===== src/rtl/sprite_pkg.sv =====
// Shared types for the sprite character blocks: facing codes, latched
// command encoding, controller states and the sprite ROM address width.
package sprite_pkg;

  typedef enum logic [1:0] {
    F_UP    = 2'b00,
    F_DOWN  = 2'b01,
    F_LEFT  = 2'b10,
    F_RIGHT = 2'b11
  } facing_e;

  typedef enum logic [2:0] {
    NO_ACTION = 3'd0,
    ATTACK    = 3'd1,
    UP        = 3'd2,
    DOWN      = 3'd3,
    LEFT      = 3'd4,
    RIGHT     = 3'd5
  } cmd_e;

  typedef enum logic [2:0] {
    S_IDLE  = 3'd0,
    S_LATCH = 3'd1,
    S_APPLY = 3'd2,
    S_DRAW  = 3'd3,
    S_FLUSH = 3'd4
  } state_e;

  // Sheet holds four facing rows of (walk frames + attack frame) sprites.
  function automatic int rom_aw(input int spr_w, input int spr_h, input int anim_frames);
    return $clog2(spr_w * spr_h * 4 * (anim_frames + 1));
  endfunction

endpackage


===== src/rtl/sprite_char_ctrl_if.sv =====
// Bundle of frame-control, command, collision, sprite ROM and VGA signals
// seen by one sprite character. master = surrounding system, slave = sprite.
interface sprite_char_ctrl_if
  import sprite_pkg::*;
#(
  parameter int X_W    = 9,
  parameter int Y_W    = 8,
  parameter int COL_W  = 6,
  parameter int ROM_AW = rom_aw(16, 16, 2)
);
  logic              init;
  logic              frame_start;
  logic              c_attack;
  logic              c_up;
  logic              c_down;
  logic              c_left;
  logic              c_right;
  logic [3:0]        collision;
  logic [X_W-1:0]    x_pos;
  logic [Y_W-1:0]    y_pos;
  logic [1:0]        facing;
  logic              attacking;
  logic [ROM_AW-1:0] rom_addr;
  logic [COL_W-1:0]  rom_data;
  logic [X_W-1:0]    x_draw;
  logic [Y_W-1:0]    y_draw;
  logic [COL_W-1:0]  colour;
  logic              vga_write;
  logic              busy;
  logic              done;

  modport master (
    output init, frame_start, c_attack, c_up, c_down, c_left, c_right,
           collision, rom_data,
    input  x_pos, y_pos, facing, attacking, rom_addr, x_draw, y_draw,
           colour, vga_write, busy, done
  );

  modport slave (
    input  init, frame_start, c_attack, c_up, c_down, c_left, c_right,
           collision, rom_data,
    output x_pos, y_pos, facing, attacking, rom_addr, x_draw, y_draw,
           colour, vga_write, busy, done
  );
endinterface


===== src/rtl/sprite_raster_gen.sv =====
// Walks one sprite tile in raster order, addresses the sprite ROM and
// emits ROM-aligned VGA pixel writes with the transparent colour gated off.
module sprite_raster_gen
  import sprite_pkg::*;
#(
  parameter int SPR_W = 16,
  parameter int SPR_H = 16,
  parameter int X_W   = 9,
  parameter int Y_W   = 8,
  parameter int COL_W = 6,
  parameter int BW    = 2,
  parameter logic [COL_W-1:0] TRANSPARENT = 6'h3F,
  localparam int PXW  = $clog2(SPR_W),
  localparam int PYW  = $clog2(SPR_H),
  localparam int CW   = PXW + PYW,
  localparam int AW   = 2 + BW + CW
)(
  input  logic             clock,
  input  logic             resetn,
  input  logic             clear,
  input  logic             start,
  input  logic [X_W-1:0]   base_x,
  input  logic [Y_W-1:0]   base_y,
  input  logic [1:0]       row,
  input  logic [BW-1:0]    block,
  output logic [AW-1:0]    rom_addr,
  input  logic [COL_W-1:0] rom_data,
  output logic [X_W-1:0]   x_draw,
  output logic [Y_W-1:0]   y_draw,
  output logic [COL_W-1:0] colour,
  output logic             vga_write,
  output logic             last,
  output logic             done
);
  logic [CW-1:0]  cnt;
  logic [PXW-1:0] px;
  logic [PYW-1:0] py;
  logic           active;
  logic           vld;
  logic           flush_q;

  assign px       = cnt[PXW-1:0];
  assign py       = cnt[CW-1:PXW];
  assign rom_addr = {row, block, py, px};
  // Tile size is a power of two, so the final pixel is the all-ones count.
  assign last     = active && (&cnt);

  // rom_data arrives one cycle after rom_addr; coordinates are delayed to match.
  assign colour    = vld ? rom_data : '0;
  assign vga_write = vld && (rom_data != TRANSPARENT);

  // Pixel counter, alignment pipe and end-of-pass pulse.
  always_ff @(posedge clock or negedge resetn) begin
    if (!resetn) begin
      cnt     <= '0;
      active  <= 1'b0;
      vld     <= 1'b0;
      flush_q <= 1'b0;
      done    <= 1'b0;
      x_draw  <= '0;
      y_draw  <= '0;
    end else if (clear) begin
      cnt     <= '0;
      active  <= 1'b0;
      vld     <= 1'b0;
      flush_q <= 1'b0;
      done    <= 1'b0;
      x_draw  <= '0;
      y_draw  <= '0;
    end else begin
      vld     <= active;
      flush_q <= last;
      done    <= flush_q;
      if (active) begin
        x_draw <= base_x + X_W'(px);
        y_draw <= base_y + Y_W'(py);
      end
      if (start) begin
        active <= 1'b1;
        cnt    <= '0;
      end else if (active) begin
        cnt <= cnt + 1'b1;
        if (last) active <= 1'b0;
      end
    end
  end
endmodule


===== src/rtl/sprite_char_ctrl.sv =====
// One movable sprite character: per frame latches a command, applies
// movement/attack with collision and screen bounds, then draws the sprite.
//
//   state   | meaning
//   S_IDLE  | waiting for frame_start
//   S_LATCH | capture highest-priority command
//   S_APPLY | update position, facing, animation and attack timer
//   S_DRAW  | stream sprite pixels from ROM to VGA
//   S_FLUSH | last aligned pixel leaves; done follows
module sprite_char_ctrl
  import sprite_pkg::*;
#(
  parameter int SPR_W       = 16,
  parameter int SPR_H       = 16,
  parameter int X_W         = 9,
  parameter int Y_W         = 8,
  parameter int COL_W       = 6,
  parameter int STEP        = 1,
  parameter int ANIM_FRAMES = 2,
  parameter int ANIM_DIV    = 8,
  parameter int ATK_FRAMES  = 12,
  parameter int START_X     = 127,
  parameter int START_Y     = 88,
  parameter int X_MAX       = 303,
  parameter int Y_MAX       = 223,
  parameter logic [COL_W-1:0] TRANSPARENT = 6'h3F
)(
  input logic               clock,
  input logic               resetn,
  sprite_char_ctrl_if.slave bus
);
  localparam int BW  = $clog2(ANIM_FRAMES + 1);
  localparam int AFW = (ANIM_FRAMES > 1) ? $clog2(ANIM_FRAMES) : 1;
  localparam int MCW = (ANIM_DIV > 1) ? $clog2(ANIM_DIV) : 1;
  localparam int ACW = (ATK_FRAMES > 1) ? $clog2(ATK_FRAMES) : 1;
  localparam int AW  = rom_aw(SPR_W, SPR_H, ANIM_FRAMES);

  localparam logic [X_W-1:0] X_START = X_W'(START_X);
  localparam logic [Y_W-1:0] Y_START = Y_W'(START_Y);
  localparam logic [X_W-1:0] X_STEP  = X_W'(STEP);
  localparam logic [Y_W-1:0] Y_STEP  = Y_W'(STEP);
  localparam logic [X_W:0]   X_STEP_E = (X_W+1)'(STEP);
  localparam logic [Y_W:0]   Y_STEP_E = (Y_W+1)'(STEP);
  localparam logic [X_W:0]   X_MAX_E = (X_W+1)'(X_MAX);
  localparam logic [Y_W:0]   Y_MAX_E = (Y_W+1)'(Y_MAX);
  localparam logic [X_W-1:0] X_MAX_T = X_W'(X_MAX);
  localparam logic [Y_W-1:0] Y_MAX_T = Y_W'(Y_MAX);

  state_e          state;
  cmd_e            cmd;
  cmd_e            cmd_sel;
  facing_e         facing_q;
  facing_e         dir;
  logic [X_W-1:0]  x_pos_q;
  logic [Y_W-1:0]  y_pos_q;
  logic            attacking_q;
  logic [ACW-1:0]  atk_cnt;
  logic [MCW-1:0]  move_cnt;
  logic [AFW-1:0]  anim_frame;
  logic            busy_q;
  logic [X_W-1:0]  x_next;
  logic [Y_W-1:0]  y_next;
  logic [X_W:0]    x_inc;
  logic [Y_W:0]    y_inc;
  logic            is_move;
  logic            blocked;
  logic            moved;
  logic [BW-1:0]   block;
  logic [AW-1:0]   rom_addr_w;
  logic            draw_last;

  assign x_inc = {1'b0, x_pos_q} + X_STEP_E;
  assign y_inc = {1'b0, y_pos_q} + Y_STEP_E;
  assign block = attacking_q ? BW'(ANIM_FRAMES) : BW'(anim_frame);

  // Command priority; a repeat attack falls through to the movement keys.
  always_comb begin
    cmd_sel = NO_ACTION;
    if (bus.c_attack && !attacking_q) cmd_sel = ATTACK;
    else if (bus.c_up)                cmd_sel = UP;
    else if (bus.c_down)              cmd_sel = DOWN;
    else if (bus.c_left)              cmd_sel = LEFT;
    else if (bus.c_right)             cmd_sel = RIGHT;
  end

  // Candidate position for the latched move, clamped to the screen.
  always_comb begin
    x_next  = x_pos_q;
    y_next  = y_pos_q;
    dir     = facing_q;
    is_move = 1'b0;
    blocked = 1'b1;
    case (cmd)
      UP: begin
        is_move = 1'b1;
        dir     = F_UP;
        blocked = bus.collision[0];
        y_next  = (y_pos_q >= Y_STEP) ? (y_pos_q - Y_STEP) : '0;
      end
      DOWN: begin
        is_move = 1'b1;
        dir     = F_DOWN;
        blocked = bus.collision[1];
        y_next  = (y_inc > Y_MAX_E) ? Y_MAX_T : y_inc[Y_W-1:0];
      end
      LEFT: begin
        is_move = 1'b1;
        dir     = F_LEFT;
        blocked = bus.collision[2];
        x_next  = (x_pos_q >= X_STEP) ? (x_pos_q - X_STEP) : '0;
      end
      RIGHT: begin
        is_move = 1'b1;
        dir     = F_RIGHT;
        blocked = bus.collision[3];
        x_next  = (x_inc > X_MAX_E) ? X_MAX_T : x_inc[X_W-1:0];
      end
      default: ;
    endcase
    moved = is_move && !blocked && ((x_next != x_pos_q) || (y_next != y_pos_q));
  end

  // Pass sequencing and character state update.
  always_ff @(posedge clock or negedge resetn) begin
    if (!resetn) begin
      state       <= S_IDLE;
      cmd         <= NO_ACTION;
      x_pos_q     <= X_START;
      y_pos_q     <= Y_START;
      facing_q    <= F_DOWN;
      attacking_q <= 1'b0;
      atk_cnt     <= '0;
      move_cnt    <= '0;
      anim_frame  <= '0;
      busy_q      <= 1'b0;
    end else if (bus.init) begin
      state       <= S_IDLE;
      cmd         <= NO_ACTION;
      x_pos_q     <= X_START;
      y_pos_q     <= Y_START;
      facing_q    <= F_DOWN;
      attacking_q <= 1'b0;
      atk_cnt     <= '0;
      move_cnt    <= '0;
      anim_frame  <= '0;
      busy_q      <= 1'b0;
    end else begin
      case (state)
        S_IDLE: begin
          if (bus.frame_start) begin
            state  <= S_LATCH;
            busy_q <= 1'b1;
          end
        end
        S_LATCH: begin
          cmd   <= cmd_sel;
          state <= S_APPLY;
        end
        S_APPLY: begin
          if (cmd == ATTACK) begin
            attacking_q <= 1'b1;
            atk_cnt     <= ACW'(ATK_FRAMES - 1);
          end else if (attacking_q) begin
            if (atk_cnt == '0) attacking_q <= 1'b0;
            else               atk_cnt     <= atk_cnt - 1'b1;
          end else if (is_move) begin
            facing_q <= dir;
            if (moved) begin
              x_pos_q <= x_next;
              y_pos_q <= y_next;
              if (move_cnt == MCW'(ANIM_DIV - 1)) begin
                move_cnt   <= '0;
                anim_frame <= (ANIM_FRAMES == 1) ? '0 : anim_frame + 1'b1;
              end else begin
                move_cnt <= move_cnt + 1'b1;
              end
            end
          end
          state <= S_DRAW;
        end
        S_DRAW: begin
          if (draw_last) state <= S_FLUSH;
        end
        S_FLUSH: begin
          state  <= S_IDLE;
          busy_q <= 1'b0;
        end
        default: begin
          state  <= S_IDLE;
          busy_q <= 1'b0;
        end
      endcase
    end
  end

  sprite_raster_gen #(
    .SPR_W       (SPR_W),
    .SPR_H       (SPR_H),
    .X_W         (X_W),
    .Y_W         (Y_W),
    .COL_W       (COL_W),
    .BW          (BW),
    .TRANSPARENT (TRANSPARENT)
  ) u_raster (
    .clock     (clock),
    .resetn    (resetn),
    .clear     (bus.init),
    .start     (state == S_APPLY),
    .base_x    (x_pos_q),
    .base_y    (y_pos_q),
    .row       (facing_q),
    .block     (block),
    .rom_addr  (rom_addr_w),
    .rom_data  (bus.rom_data),
    .x_draw    (bus.x_draw),
    .y_draw    (bus.y_draw),
    .colour    (bus.colour),
    .vga_write (bus.vga_write),
    .last      (draw_last),
    .done      (bus.done)
  );

  assign bus.rom_addr  = rom_addr_w;
  assign bus.x_pos     = x_pos_q;
  assign bus.y_pos     = y_pos_q;
  assign bus.facing    = facing_q;
  assign bus.attacking = attacking_q;
  assign bus.busy      = busy_q;
endmodule


===== src/flat_wrapper.sv =====
// flat-port wrapper written by rule: the top's interface ports become plain ports
module sprite_char_ctrl_flat import sprite_pkg::*;
#(
  parameter int SPR_W       = 16,
  parameter int SPR_H       = 16,
  parameter int X_W         = 9,
  parameter int Y_W         = 8,
  parameter int COL_W       = 6,
  parameter int STEP        = 1,
  parameter int ANIM_FRAMES = 2,
  parameter int ANIM_DIV    = 8,
  parameter int ATK_FRAMES  = 12,
  parameter int START_X     = 127,
  parameter int START_Y     = 88,
  parameter int X_MAX       = 303,
  parameter int Y_MAX       = 223,
  parameter logic [COL_W-1:0] TRANSPARENT = 6'h3F
)
  (clock, resetn, bus_init, bus_frame_start, bus_c_attack, bus_c_up, bus_c_down, bus_c_left, bus_c_right, bus_collision, bus_rom_data, bus_x_pos, bus_y_pos, bus_facing, bus_attacking, bus_rom_addr, bus_x_draw, bus_y_draw, bus_colour, bus_vga_write, bus_busy, bus_done);
  sprite_char_ctrl_if #(.X_W(X_W), .Y_W(Y_W), .COL_W(COL_W)) bus_i ();
  input logic clock;
  input logic resetn;
  input wire logic [$bits(bus_i.init)-1:0] bus_init;
  input wire logic [$bits(bus_i.frame_start)-1:0] bus_frame_start;
  input wire logic [$bits(bus_i.c_attack)-1:0] bus_c_attack;
  input wire logic [$bits(bus_i.c_up)-1:0] bus_c_up;
  input wire logic [$bits(bus_i.c_down)-1:0] bus_c_down;
  input wire logic [$bits(bus_i.c_left)-1:0] bus_c_left;
  input wire logic [$bits(bus_i.c_right)-1:0] bus_c_right;
  input wire logic [$bits(bus_i.collision)-1:0] bus_collision;
  input wire logic [$bits(bus_i.rom_data)-1:0] bus_rom_data;
  output wire logic [$bits(bus_i.x_pos)-1:0] bus_x_pos;
  output wire logic [$bits(bus_i.y_pos)-1:0] bus_y_pos;
  output wire logic [$bits(bus_i.facing)-1:0] bus_facing;
  output wire logic [$bits(bus_i.attacking)-1:0] bus_attacking;
  output wire logic [$bits(bus_i.rom_addr)-1:0] bus_rom_addr;
  output wire logic [$bits(bus_i.x_draw)-1:0] bus_x_draw;
  output wire logic [$bits(bus_i.y_draw)-1:0] bus_y_draw;
  output wire logic [$bits(bus_i.colour)-1:0] bus_colour;
  output wire logic [$bits(bus_i.vga_write)-1:0] bus_vga_write;
  output wire logic [$bits(bus_i.busy)-1:0] bus_busy;
  output wire logic [$bits(bus_i.done)-1:0] bus_done;
  assign bus_i.init = bus_init;
  assign bus_i.frame_start = bus_frame_start;
  assign bus_i.c_attack = bus_c_attack;
  assign bus_i.c_up = bus_c_up;
  assign bus_i.c_down = bus_c_down;
  assign bus_i.c_left = bus_c_left;
  assign bus_i.c_right = bus_c_right;
  assign bus_i.collision = bus_collision;
  assign bus_i.rom_data = bus_rom_data;
  assign bus_x_pos = bus_i.x_pos;
  assign bus_y_pos = bus_i.y_pos;
  assign bus_facing = bus_i.facing;
  assign bus_attacking = bus_i.attacking;
  assign bus_rom_addr = bus_i.rom_addr;
  assign bus_x_draw = bus_i.x_draw;
  assign bus_y_draw = bus_i.y_draw;
  assign bus_colour = bus_i.colour;
  assign bus_vga_write = bus_i.vga_write;
  assign bus_busy = bus_i.busy;
  assign bus_done = bus_i.done;
  sprite_char_ctrl #(.SPR_W(SPR_W), .SPR_H(SPR_H), .X_W(X_W), .Y_W(Y_W), .COL_W(COL_W), .STEP(STEP), .ANIM_FRAMES(ANIM_FRAMES), .ANIM_DIV(ANIM_DIV), .ATK_FRAMES(ATK_FRAMES), .START_X(START_X), .START_Y(START_Y), .X_MAX(X_MAX), .Y_MAX(Y_MAX), .TRANSPARENT(TRANSPARENT)) u_core (.clock(clock), .resetn(resetn), .bus(bus_i));
endmodule

===== config.mk =====
export PLATFORM = ihp-sg13g2
export DESIGN_NAME = sprite_char_ctrl_flat
export DESIGN_NICKNAME = d
export VERILOG_FILES = /design/src/rtl/sprite_pkg.sv /design/src/rtl/sprite_char_ctrl_if.sv /design/src/rtl/sprite_raster_gen.sv /design/src/rtl/sprite_char_ctrl.sv /design/src/flat_wrapper.sv
export SDC_FILE = /design/constraint.sdc
export NUM_CORES = 1
export LEC_CHECK = 0
export BUFFER_PORTS_ARGS = -buffer_cell sg13g2_buf_2
export CAP_MARGIN = 20
export CORE_ASPECT_RATIO = 0.8
export CORE_MARGIN = 20
export CORE_UTILIZATION = 63
export CTS_CLUSTER_DIAMETER = 80
export DETAILED_ROUTE_END_ITERATION = 12
export GPL_ROUTABILITY_DRIVEN = 0
export PLACE_DENSITY = 0.95
export SLEW_MARGIN = 20
export SYNTH_ARGS = -nofsm -noshare
export SYNTH_HDL_FRONTEND = slang
export SYNTH_SLANG_ARGS = --single-unit

===== constraint.sdc =====
create_clock -name clock -period 2.7 [get_ports clock]
set_input_delay 0.54 -clock clock [delete_from_list [all_inputs] [get_ports clock]]
set_output_delay 0.54 -clock clock [all_outputs]
set_load 0.05 [all_outputs]

---- Word level (Yosys, flattened, before mapping) ----
Cells that the tools add are included.
storage, ports and cells
  bits in registers ....................... 64
  bits of input ports ..................... 19
  output and inout port bits .............. 58
  logic and storage cells ................. 157
operators by class
  add/subtract/negate cells ............... 10
  $lt $le $gt $ge ......................... 4
  equal/unequal tests ..................... 18
  muxes and demuxes ....................... 80
  reduce and logical (&&, ||, !) cells .... 28
operators by type and width
  operator              count
  $mux 8                13
  $mux 9                10
  $mux 3                17
  $mux 1                22
  $mux 4                5
  $pmux 9 s2            1
  $pmux 8 s2            1
  $eq 3x2->1 const B    4
  $mux 2                6
  $pmux 3 s4            1
  $reduce_bool 2->1     6
  $add 9x1->10 const B  1
  $gt 10x9->1 const B   1
  $reduce_and 5->1      2
  $add 8x1->9 const B   1
  $add 9x4->9           1
  $eq 3x3->1 const B    3
  $ge 9x1->1 const B    1
  $gt 9x8->1 const B    1
  $ne 9x9->1            1
  $sub 9x1->9 const B   1
  $add 8x1->8 const B   1
  $add 8x4->8           1
  $ge 8x1->1 const B    1
  28 further kinds      38

---- Depth between registers and ports, before layout ----
Gate-level depths: netlist of the first run.
  word-level depth ........................ 13
  depth in mapped cells ................... 13
  mapped depth without buffers ............ 8

---- Cells and area by module ----
From an unflattened synthesis of the first run, not the netlist that was laid out.
unflattened totals
  cells, all modules ...................... 589
  area, all modules ....................... 8246.0 um^2
by module, submodules not included
  module             instances  cells each  area each (um^2)  seq. area each (um^2)
  sprite_char_ctrl   1          383         5098.0            1714.6
  sprite_raster_gen  1          206         3147.9            1420.7

---- Worst setup path before layout of the first run ----
Ideal clock, no wire load.
  path type ............................... register -> register
  from .................................... reg u_core.y_pos_q[1] (netlist: u_core.bus.y_pos[1])
  to ...................................... reg u_core.x_pos_q[2] (netlist: u_core.bus.x_pos[2])
  setup time .............................. 0.143 ns
  arrival time ............................ 1.604 ns
  data required time ...................... 2.557 ns
  path slack .............................. 0.953 ns
  stages on the path, launching flop included .. 13
  cell sequence ........................... dfrbpq_1 -> buf_16 -> and3_2 -> buf_8 -> a21oi_2 -> nor2_2 -> a221oi_1 -> nor4_2 -> and4_1 -> buf_8 -> nor2_2 -> buf_8 -> a221oi_1
between the ends
  word-level cells in the longest chain between the ends .. 9
  elaborated cells between the ends (all ways) .. 12
  classes of those cells .................. add/sub: 2; order compare: 2; eq/ne: 1; mux: 3; reduce/logical: 4
ends and longest elaborated chain
  element                        RTL line                 RTL
  from (decl)                    sprite_char_ctrl.sv:55   logic [Y_W-1:0] y_pos_q;
  from (signal assigned)         sprite_char_ctrl.sv:170  y_pos_q <= y_next;
  $add 8x1->9                    sprite_char_ctrl.sv:73   assign y_inc = {1'b0, y_pos_q} + Y_STEP_E;
  $gt 9x8->1                     sprite_char_ctrl.sv:104  y_next = (y_inc > Y_MAX_E) ? Y_MAX_T : y_inc[Y_W-1:0];
  $mux 8                         sprite_char_ctrl.sv:104
  $pmux 8 s2                     sprite_char_ctrl.sv:93   case (cmd)
  $ne 8x8->1 *                   sprite_char_ctrl.sv:120  moved = is_move && !blocked && ((x_next != x_pos_q) || (y_next != y_pos_q));
  $logic_or 1x1->1 *             sprite_char_ctrl.sv:120
  $logic_and 1x1->1 *            sprite_char_ctrl.sv:120
  $reduce_bool 2->1 (no line) *  --
  $reduce_and 5->1 (no line) *   --
  to (signal assigned)           sprite_char_ctrl.sv:169  x_pos_q <= x_next;
  to (decl)                      sprite_char_ctrl.sv:54   logic [X_W-1:0] x_pos_q;
Every way passes the cells marked *; elsewhere a longest branch is shown, timed or not.
A chain may end at the register's enable or synchronous reset.

---- Worst setup path in the final report of the first run ----
  from .................................... reg u_core.x_pos_q[1] (netlist: u_core.bus.x_pos[1])
  to ...................................... reg u_core.x_pos_q[4] (netlist: u_core.bus.x_pos[4])
between the ends
  word-level cells in the longest chain between the ends .. 10
  elaborated cells between the ends (all ways) .. 18
  classes of those cells .................. add/sub: 2; order compare: 2; eq/ne: 1; mux: 9; reduce/logical: 4
ends and longest elaborated chain
  element       RTL line                 RTL
  $add 9x1->10  sprite_char_ctrl.sv:72   assign x_inc = {1'b0, x_pos_q} + X_STEP_E;
  $gt 10x9->1   sprite_char_ctrl.sv:116  x_next = (x_inc > X_MAX_E) ? X_MAX_T : x_inc[X_W-1:0];
  $mux 9        sprite_char_ctrl.sv:116
  $pmux 9 s2    sprite_char_ctrl.sv:93
  $mux 9        sprite_char_ctrl.sv:168  if (moved) begin
  $mux 9        sprite_char_ctrl.sv:166  end else if (is_move) begin
  $mux 9        sprite_char_ctrl.sv:163  end else if (attacking_q) begin
  $mux 9        sprite_char_ctrl.sv:160  if (cmd == ATTACK) begin
  $mux 9        sprite_char_ctrl.sv:148  case (state)
  $mux 9        sprite_char_ctrl.sv:136  end else if (bus.init) begin
Parallel ways exist; a longest one is shown, timed or not. The select of a mux whose other input is x is not followed.

==> results_dict.tcl, run 1 <==
set metrics [dict create \
    outcome "finished with violations" \
    violations "fanout limit" \
    die-height_um 144.8 \
    die-width_um 171 \
    p_int_mw 1.842 \
    grt_max_degree 17 \
    syn_area_per_cell_um2 14.04 \
    syn_inst 616 \
    fin_tns_setup_ns 0 \
    setup_slack_ns 0.4472 \
    die-area_um2 24760 \
    rsz0062_at_grt "false" \
    comb_power_share_pct 10.4 \
    setup_viol 0 \
    drive_above_1_share_pct 17.09 \
    track_usage_pct 10.79 \
    root_buffer "buf_4" \
    maxSlewHeadroom_pct 85.26 \
    seq_area_um2 3135 \
    grt_pass1_vias 4755 \
    rows 27 \
    wl_per_cell_um 28.01 \
    final_area_um2 9339 \
    fillers 648 \
    finalMaxSlewViolations 0 \
    final_nets 723 \
    clock.fmax_mhz 443.9 \
    p_switching_uw 441.1 \
    clockBufferDepth 2 \
    vias 4931 \
    dr.pass1.iters 4 \
    htree_levels 4 \
    finalHoldViolations 0 \
    placed_cell_area_um2 8947 \
    synth_top_area_share_pct 36.25 \
    vias_per_cell 7.024 \
    finClkSkew_ns 0.004714 \
    drv_fanout 1 \
    diodes 0 \
    synth_fp_nets 635 \
    area_growth_pct 7.972 \
    yosysMostFrequentCell "nor2_1" \
    crit_required_ns 2.88 \
    swShare_pct 19.32 \
    post-place-ws_ns 0.5557 \
    post_cts.repair.setup_buffers 0 \
    synth_area_leader_cell "dfrbpq_1" \
    worstSetupPathType "reg -> reg" \
    ys_ff_latch 64 \
    synth.yosys.seq_area_share_pct 36.25 \
    grt_overflow 0 \
    io_pins 77 \
    hpwlAfterDp_um 15450 \
    well_tap_count 0 \
    antenna_left 0 \
    clock_sinks 64 \
    yosys_most_used_dff "dfrbpq_1" \
    port_buffers 76 \
    cts_resized 0 \
    multi_input_area_um2 4551 \
    post-route-util_pct 70.08 \
    clk_latency_ns 0.33 \
    cts-hold-fix-buffers 0 \
    numCtsBuffers 17 \
    p_seq_share_pct 58.8 \
    peakVddDrop_uv 3824 \
    p_leak_nw 301.0 \
    worst_pin_slew_ns 0.3697 \
    arrival_ns 2.44 \
    power.total_mw 2.284 \
    yosysWarnings 1 \
    synth_common_cells "nor2_1 (75), dfrbpq_1 (64), o21ai_1 (57)" \
    finalWirelength_um 19660 \
    antenna_found_initial 0 \
    syn_area_um2 8649 \
    synth.area.top_cells "dfrbpq_1 (36%), nor2_1 (6.3%), o21ai_1 (6.0%), a21oi_1 (4.7%), nor3_1 (3.4%)" \
    worstSetupStartpointType "register" \
    route.detailed.drc 0 \
    crit_path_end_kind "register" \
    whs_ns 0.2747 \
    drt-initial-drc-count 381 \
    power.share.clock_pct 30.8 \
    path_clk_slew_ns 0.03 \
    finalCritPeriodShare_pct 83.44 \
    power_density_nw_per_um2 244.6 \
    max_cap_violations 0 \
    cp_max_fo 7 \
    fin_crit_ns 2.253 \
    dp_cells 685 \
    grt_pass1_wl_um 31090 \
    start_util_pct 64.91 \
    stdcell_count 702 \
    cts_tree "done" \
    hold_class "reg -> reg" \
    synth.distinct_cells 40 \
    core_area_um2 13330 \
]
-- worst max-delay path, stage by stage, from the launching register on --
cell,delay [ns]
dfrbpq_1,0.28
and4_1,0.22
nand3_1,0.25
o21ai_1,0.36
nor3_1,0.12
nor3_2,0.13
and4_1,0.28
nor2_2,0.10
buf_1,0.17
a221oi_1,0.18
-- layer usage --
metal   vias to the layer above  wire length, um  GRT usage, %
Metal4                       10             1446        0.3250
Metal3                      316             8649         16.97
Metal1                     2350                -             -
Metal5                        -               85       0.07216
Metal2                     2255             9480         26.81
-- layout by cell type, fill, tap and decap left out, types with 4 or more instances in the layout --
master,n
and4_1,5
buf_2,77
mux2_1,4
a21oi_1,45
nand4_1,15
nand3b_1,8
a221oi_1,18
nor3_2,4
nand2_1,38
or2_1,6
a22oi_1,12
o21ai_1,57
nor2_2,4
nand2b_1,14
inv_2,4
nor2_1,75
nor2b_1,15
or3_1,5
nor3_1,32
buf_8,16
inv_1,24
dfrbpq_1,64
and2_1,12
xnor2_1,19
nor4_1,9
xor2_1,8
a21o_1,8
nand3_1,30
buf_1,54
-- area by class of cell --
class / instances / area share (%)
multi-input combinational: 461 / 48.73
sequential: 64 / 33.57
inverter: 29 / 1.826
timing repair buffer: 131 / 11.68
clock buffer: 17 / 4.197
-- kinds of logic after synthesis --
logic type | Yosys count | synth area share, %
DFF | 64 | 36.25
and+or+nand+nor | 288 | 30.50
buffers and inverters | 91 | 11.14
xor gates and xnor gates | 27 | 4.531
muxes | 4 | 0.8391
AOI/OAI and AO/OA | 142 | 16.74
-- final timing paths --
check                                                       start                            endpoint  slack, ns  cells after the start
worst max-delay path              u_core.bus.x_pos[1]$_DFFE_PN1P_     u_core.bus.x_pos[4]$_DFFE_PN1P_       0.45                      9
worst min register to register  u_core.u_raster.flush_q$_DFF_PN0_      u_core.u_raster.done$_DFF_PN0_       0.27                      1
worst max register to register    u_core.bus.x_pos[1]$_DFFE_PN1P_     u_core.bus.x_pos[4]$_DFFE_PN1P_       0.45                      9
min in group asynchronous                                  resetn         u_core.state[1]$_DFFE_PN0P_       0.44                      1
worst min-delay path            u_core.u_raster.flush_q$_DFF_PN0_      u_core.u_raster.done$_DFF_PN0_       0.27                      1
max in group asynchronous                                  resetn  u_core.u_raster.cnt[1]$_DFFE_PN0P_       1.59                      4
-- sequential cells by signal, summed over array words and instances (netlist names) --
name and flops:
u_core.bus.x_pos 9, u_core.u_raster.x_draw 9, u_core.bus.y_pos 8, u_core.u_raster.cnt 8
u_core.u_raster.y_draw 8, u_core.atk_cnt 4, u_core.cmd 3, u_core.move_cnt 3
u_core.state 3, u_core.bus.facing 2, u_core.anim_frame 1, u_core.bus.attacking 1
u_core.bus.busy 1, u_core.u_raster.active 1, u_core.u_raster.done 1, u_core.u_raster.flush_q 1
u_core.u_raster.vld 1
-- power by group through the flow --
stage | logic [mW] | registers (mW) | clock network [mW]
after global placement | 0.225 | 1.35 | 0
after detailed placement | 0.233 | 1.35 | 0
final | 0.238 | 1.34 | 0.704
after CTS | 0.235 | 1.34 | 0.714
after global routing | 0.256 | 1.34 | 0.749
after floorplan | 0.134 | 1.39 | 0
Note: power is estimated with default switching activity, not from simulation.
==> run 2: changes to the inputs <==
--- a/config.mk
+++ b/config.mk
@@ -9,11 +9,11 @@
 export CAP_MARGIN = 20
 export CORE_ASPECT_RATIO = 0.8
 export CORE_MARGIN = 20
-export CORE_UTILIZATION = 63
+export CORE_UTILIZATION = 59
 export CTS_CLUSTER_DIAMETER = 80
 export DETAILED_ROUTE_END_ITERATION = 12
 export GPL_ROUTABILITY_DRIVEN = 0
-export PLACE_DENSITY = 0.95
+export PLACE_DENSITY = 0.92
 export SLEW_MARGIN = 20
 export SYNTH_ARGS = -nofsm -noshare
 export SYNTH_HDL_FRONTEND = slang
==> constraint.sdc (replaced) <==
create_clock -name clock -period 2.22 [get_ports clock]
set_input_delay 0.444 -clock clock [delete_from_list [all_inputs] [get_ports clock]]
set_output_delay 0.444 -clock clock [all_outputs]
set_load 0.05 [all_outputs]
==> run 2 against run 1 <==
Against the previous run:
- the flow still finishes with violations (fanout limit)
- count of clock-buffer cells in the layout did not move
- worst setup slack got worse by 0.30 ns
- clock power rose by 23%
- cell count rose by 0.43%
- critical path depth rose by 2
- wire length rose by 1.4%
- utilization fell by 2.0 points
==> results_dict.tcl, run 2 (synthesis gave the netlist of run 1 again) <==
set metrics [dict create \
    power.share.clock_pct 31.1 \
    p_switching_uw 552.5 \
    crit_path_end_kind "register" \
    worstSetupStartpoint "u_core.bus.x_pos[2]$_DFFE_PN1P_" \
    comb_power_share_pct 10.5 \
    area_growth_pct 8.328 \
    power_density_nw_per_um2 298.3 \
    io_pins 77 \
    finalCritPeriodShare_pct 93.47 \
    multi_input_area_um2 4551 \
    maxSlewHeadroom_pct 86.14 \
    final_area_um2 9370 \
    root_buffer "buf_4" \
    worstSetupPathType "reg -> reg" \
    antenna_left 0 \
    grt_max_degree 17 \
    start_util_pct 62.83 \
    grt_pass1_vias 4870 \
    grt_overflow 0 \
    seq_area_um2 3135 \
    fin_crit_ns 2.075 \
    core_area_um2 13770 \
    final_cell_mix "buf_2 (78), nor2_1 (75), dfrbpq_1 (64)" \
    dr.pass1.iters 6 \
    final_common_cell "buf_2" \
    clock.fmax_mhz 481.9 \
    drive_above_1_share_pct 17.30 \
    p_seq_share_pct 58.4 \
    placed_cell_area_um2 8956 \
    worstSetupStartpointType "register" \
    antenna_found_initial 0 \
    drv_fanout 1 \
    fin_tns_setup_ns 0 \
    setup_viol 0 \
    vias 5041 \
    rr_endpoint "u_core.move_cnt[2]$_DFFE_PN0P_" \
    die-area_um2 26010 \
    p_int_mw 2.242 \
    crit_required_ns 2.44 \
    min-delay-start "u_core.u_raster.flush_q$_DFF_PN0_" \
    rsz0062_at_grt "false" \
    peakVddDrop_uv 11810 \
    clockBufferDepth 2 \
    track_usage_pct 10.33 \
    htree_levels 4 \
    post-place-ws_ns 0.1798 \
    route.detailed.drc 0 \
    rows 27 \
    well_tap_count 0 \
    drt-initial-drc-count 560 \
    finalHoldViolations 0 \
    outcome "finished with violations" \
    die-height_um 148.3 \
    rr_startpoint "u_core.bus.x_pos[2]$_DFFE_PN1P_" \
    p_leak_nw 338.4 \
    hpwlAfterDp_um 15740 \
    whs_path_depth 1 \
    finClkSkew_ns 0.005377 \
    vias_per_cell 7.150 \
    port_buffers 76 \
    worst_pin_slew_ns 0.3476 \
    swShare_pct 19.77 \
    violations "fanout limit" \
    min_to "u_core.u_raster.done$_DFF_PN0_" \
    finalWirelength_um 19930 \
    die-width_um 175.4 \
    reg2reg_setup_slack_ns 0.14 \
    cp_max_fo 8 \
    grt_pass1_wl_um 31290 \
    clock_sinks 64 \
    cts_tree "done" \
    diodes 0 \
    finalMaxSlewViolations 0 \
    setup_slack_ns 0.1450 \
    r2r_cells 11 \
    path_clk_slew_ns 0.03 \
    hold_class "reg -> reg" \
    clk_latency_ns 0.34 \
    fillers 627 \
    arrival_ns 2.29 \
    wl_per_cell_um 28.27 \
    numCtsBuffers 17 \
    max_cap_violations 0 \
    final_nets 726 \
]
==> run 2: worst max path at each step <==
stage | endpoint | slack (ns) | depth (start not counted)
floorplan | u_core.bus.x_pos[2]$_DFFE_PN1P_ | 0.47 | 12
global placement | u_core.move_cnt[2]$_DFFE_PN0P_ | 0.33 | 11
detailed placement | u_core.bus.x_pos[2]$_DFFE_PN1P_ | 0.18 | 9
CTS | u_core.bus.x_pos[2]$_DFFE_PN1P_ | 0.18 | 9
global route | u_core.move_cnt[2]$_DFFE_PN0P_ | 0.02 | 11
finish | u_core.move_cnt[2]$_DFFE_PN0P_ | 0.14 | 11
==> run 2: final cells by class <==
class	count	share of cell area, %
inverters	29	1.820
repair buffers	134	11.97
multi-input cells	461	48.57
clock buffers	17	4.183
flip-flops and latches	64	33.46
==> run 2: timing repair <==
action	in CTS	in global routing
hold buffers	0	0
gates resized for setup	0	0
setup buffers	0	2
endpoints found under the setup margin	0	6
endpoints found under the hold margin	0	0
==> run 2: metrics by stage <==
step | hold WS (ns) | std cells | utilization, % | total power, mW
detailed placement | 0.2662 | 686 | 65.06 | 1.933
floorplan | 0.2464 | 616 | - | 1.848
global placement | 0.2578 | 686 | 65.06 | 1.923
global route | 0.2779 | 705 | 68.06 | 2.878
finish | 0.2719 | 705 | 68.06 | 2.795
CTS | 0.2759 | 703 | 67.91 | 2.805
==> run 2: power groups by stage <==
stage / Sequential (mW) / Combinational [mW] / Clock [mW]
floorplan: 1.69 / 0.163 / 0
global placement: 1.65 / 0.277 / 0
detailed placement: 1.65 / 0.286 / 0
CTS: 1.63 / 0.289 / 0.885
global route: 1.63 / 0.315 / 0.929
finish: 1.63 / 0.293 / 0.869
==> run 2: layer usage <==
layer | wire, um | track usage (%)
Metal2 | 9159 | 25.19
Metal4 | 1513 | 0.4415
Metal3 | 8984 | 16.66
Metal5 | 272 | 0.1214
==> run 2: critical path: stages (launching register included) <==
cell and delay [ns]:
dfrbpq_1 0.24, buf_1 0.17, nor4_2 0.31, and2_1 0.21, a21oi_1 0.10, nor3_1 0.18
nor3_2 0.07, nand4_1 0.07, buf_1 0.13, buf_1 0.16, nand4_1 0.15, mux2_1 0.16
==> run 3: changes to the inputs <==
--- a/config.mk
+++ b/config.mk
@@ -13,6 +13,7 @@
 export CTS_CLUSTER_DIAMETER = 80
 export DETAILED_ROUTE_END_ITERATION = 12
 export GPL_ROUTABILITY_DRIVEN = 0
+export GPL_TIMING_DRIVEN = 0
 export PLACE_DENSITY = 0.92
 export SLEW_MARGIN = 20
 export SYNTH_ARGS = -nofsm -noshare
==> run 3 against run 2 <==
Against the previous run:
- the run still ends with fanout limit unresolved
- combinational power rose by 15%
- critical path depth rose by 3
- cell count rose by 7.0%
- highest routed layer unchanged
==> results_dict.tcl, run 3 (synthesis gave the netlist of run 1 again) <==
set metrics [dict create \
    outcome "finished with violations" \
    violations "fanout limit" \
    start_util_pct 62.83 \
    hpwlAfterDp_um 17320 \
    die-width_um 175.4 \
    antenna_found_initial 0 \
    numCtsBuffers 17 \
    fin_crit_ns 2.115 \
    crit_path_end_kind "register" \
    reg2reg_setup_slack_ns 0.11 \
    setup_slack_ns 0.1051 \
    wl_per_cell_um 29.59 \
    core_area_um2 13770 \
    peakVddDrop_uv 4471 \
    finalWirelength_um 22310 \
    seq_area_um2 3135 \
    port_buffers 75 \
    antenna_left 0 \
    die-height_um 148.3 \
    grt_pass1_vias 5025 \
    clock.fmax_mhz 472.8 \
    stdcell_count 754 \
    finalCritPeriodShare_pct 95.27 \
    clock_sinks 64 \
    maxSlewHeadroom_pct 88.77 \
    grt_pass1_wl_um 34210 \
    grt_max_degree 17 \
    worst_pin_slew_ns 0.2815 \
    area_growth_pct 16.64 \
    worstSetupStartpoint "u_core.bus.y_pos[1]$_DFFE_PN0P_" \
    final_nets 775 \
    placed_cell_area_um2 9634 \
    setup_viol 0 \
    worstSetupPathType "reg -> reg" \
    well_tap_count 0 \
    multi_input_area_um2 4554 \
    cts_tree "done" \
    min-delay-start "u_core.u_raster.flush_q$_DFF_PN0_" \
    die-area_um2 26010 \
    route.detailed.drc 0 \
    final_area_um2 10090 \
    rr_startpoint "u_core.bus.y_pos[1]$_DFFE_PN0P_" \
    max_cap_violations 0 \
    track_usage_pct 11.43 \
    final_common_cell "buf_2" \
    post-place-ws_ns -0.008164 \
    diodes 0 \
    vias_per_cell 7.194 \
    path_clk_slew_ns 0.03 \
    clk_latency_ns 0.34 \
    p_leak_nw 305.4 \
    dr.pass1.iters 5 \
    drv_fanout 1 \
    fillers 604 \
    grt_overflow 0 \
    final_cell_mix "buf_2 (90), nor2_1 (74), buf_1 (66)" \
    clockBufferDepth 2 \
    power_density_nw_per_um2 281.3 \
    finalMaxSlewViolations 0 \
    drive_above_1_share_pct 21.35 \
    hold_class "reg -> reg" \
    power.total_mw 2.837 \
    io_pins 77 \
    use_metal4_pct 0.6888 \
    vias 5424 \
    arrival_ns 2.29 \
    fin_tns_setup_ns 0 \
    finalHoldViolations 0 \
    rsz0062_at_grt "false" \
    worstSetupStartpointType "register" \
    crit_required_ns 2.40 \
    root_buffer "buf_4" \
    dp_cells 733 \
    drt-initial-drc-count 469 \
    grt.busiest_layer "Metal2" \
    htree_levels 4 \
    rows 27 \
    cp_max_fo 8 \
    use_metal3_pct 17.80 \
    use_metal2_pct 28.45 \
    finClkSkew_ns 0.01147 \
]
==> run 3: changes by cell type in the layout (fill, tap and decap cells not counted) <==
cell    previous run  this run
buf_1             55        66
buf_16             0         1
buf_2             78        90
buf_4              2        14
buf_8             16        29
nor2_1            75        74
nor2_2             4         5
==> run 3: cell type report <==
| class | count | area share, % |
|---|---|---|
| timing repair buffer | 121 | 10.34 |
| multi-input combinational | 461 | 45.14 |
| inverter | 29 | 1.691 |
| buffer | 62 | 7.860 |
| sequential | 64 | 31.08 |
| clock buffer | 17 | 3.885 |
==> run 3: metal layers <==
metal,wire length (um),vias to the layer above
Metal1,-,2463
Metal4,2229,52
Metal3,9531,470
Metal2,10200,2439
Metal5,354,-
==> run 3: report_power, final <==
part	internal (mW)	switching [mW]
logic	0.110	0.227
registers	1.61	0.0179
clock network	0.542	0.329
total	2.26	0.574
==> run 3: worst max-delay path: stages (launching register included) <==
cell,delay (ns)
dfrbpq_1,0.22
buf_16,0.09
buf_2,0.12
and3_2,0.16
buf_8,0.08
a21oi_2,0.08
nor2_2,0.18
a221oi_1,0.14
nor4_2,0.14
and4_1,0.21
buf_8,0.10
nor2_2,0.04
buf_8,0.08
buf_2,0.13
a221oi_1,0.18
==> run 3: per-stage QoR <==
step	utilization (%)	hold WS, ns
3_5_place_dp	69.99	0.2677
2_1_floorplan	-	0.2464
4_1_cts	72.86	0.2756
3_3_place_gp	67.77	0.2534
5_1_grt	73.28	0.2866
6_report	73.28	0.2717
==> run 3: final timing paths <==
kind | cells past startpoint | to
max in group asynchronous | 3 | u_core.bus.y_pos[1]$_DFFE_PN0P_
max reg2reg | 14 | u_core.bus.x_pos[5]$_DFFE_PN1P_
min | 1 | u_core.u_raster.done$_DFF_PN0_
max | 14 | u_core.bus.x_pos[5]$_DFFE_PN1P_
min reg2reg | 1 | u_core.u_raster.done$_DFF_PN0_
min in group asynchronous | 2 | u_core.u_raster.vld$_DFF_PN0_
==> run 3: repair_timing <==
action / 4_1_cts / 5_1_grt
endpoints found under the setup margin: 5 / 16
hold buffers: 0 / 0
setup buffers: 0 / 4
gates resized for setup: 2 / 5
cloned: 0 / 0
pin swaps: 1 / 2
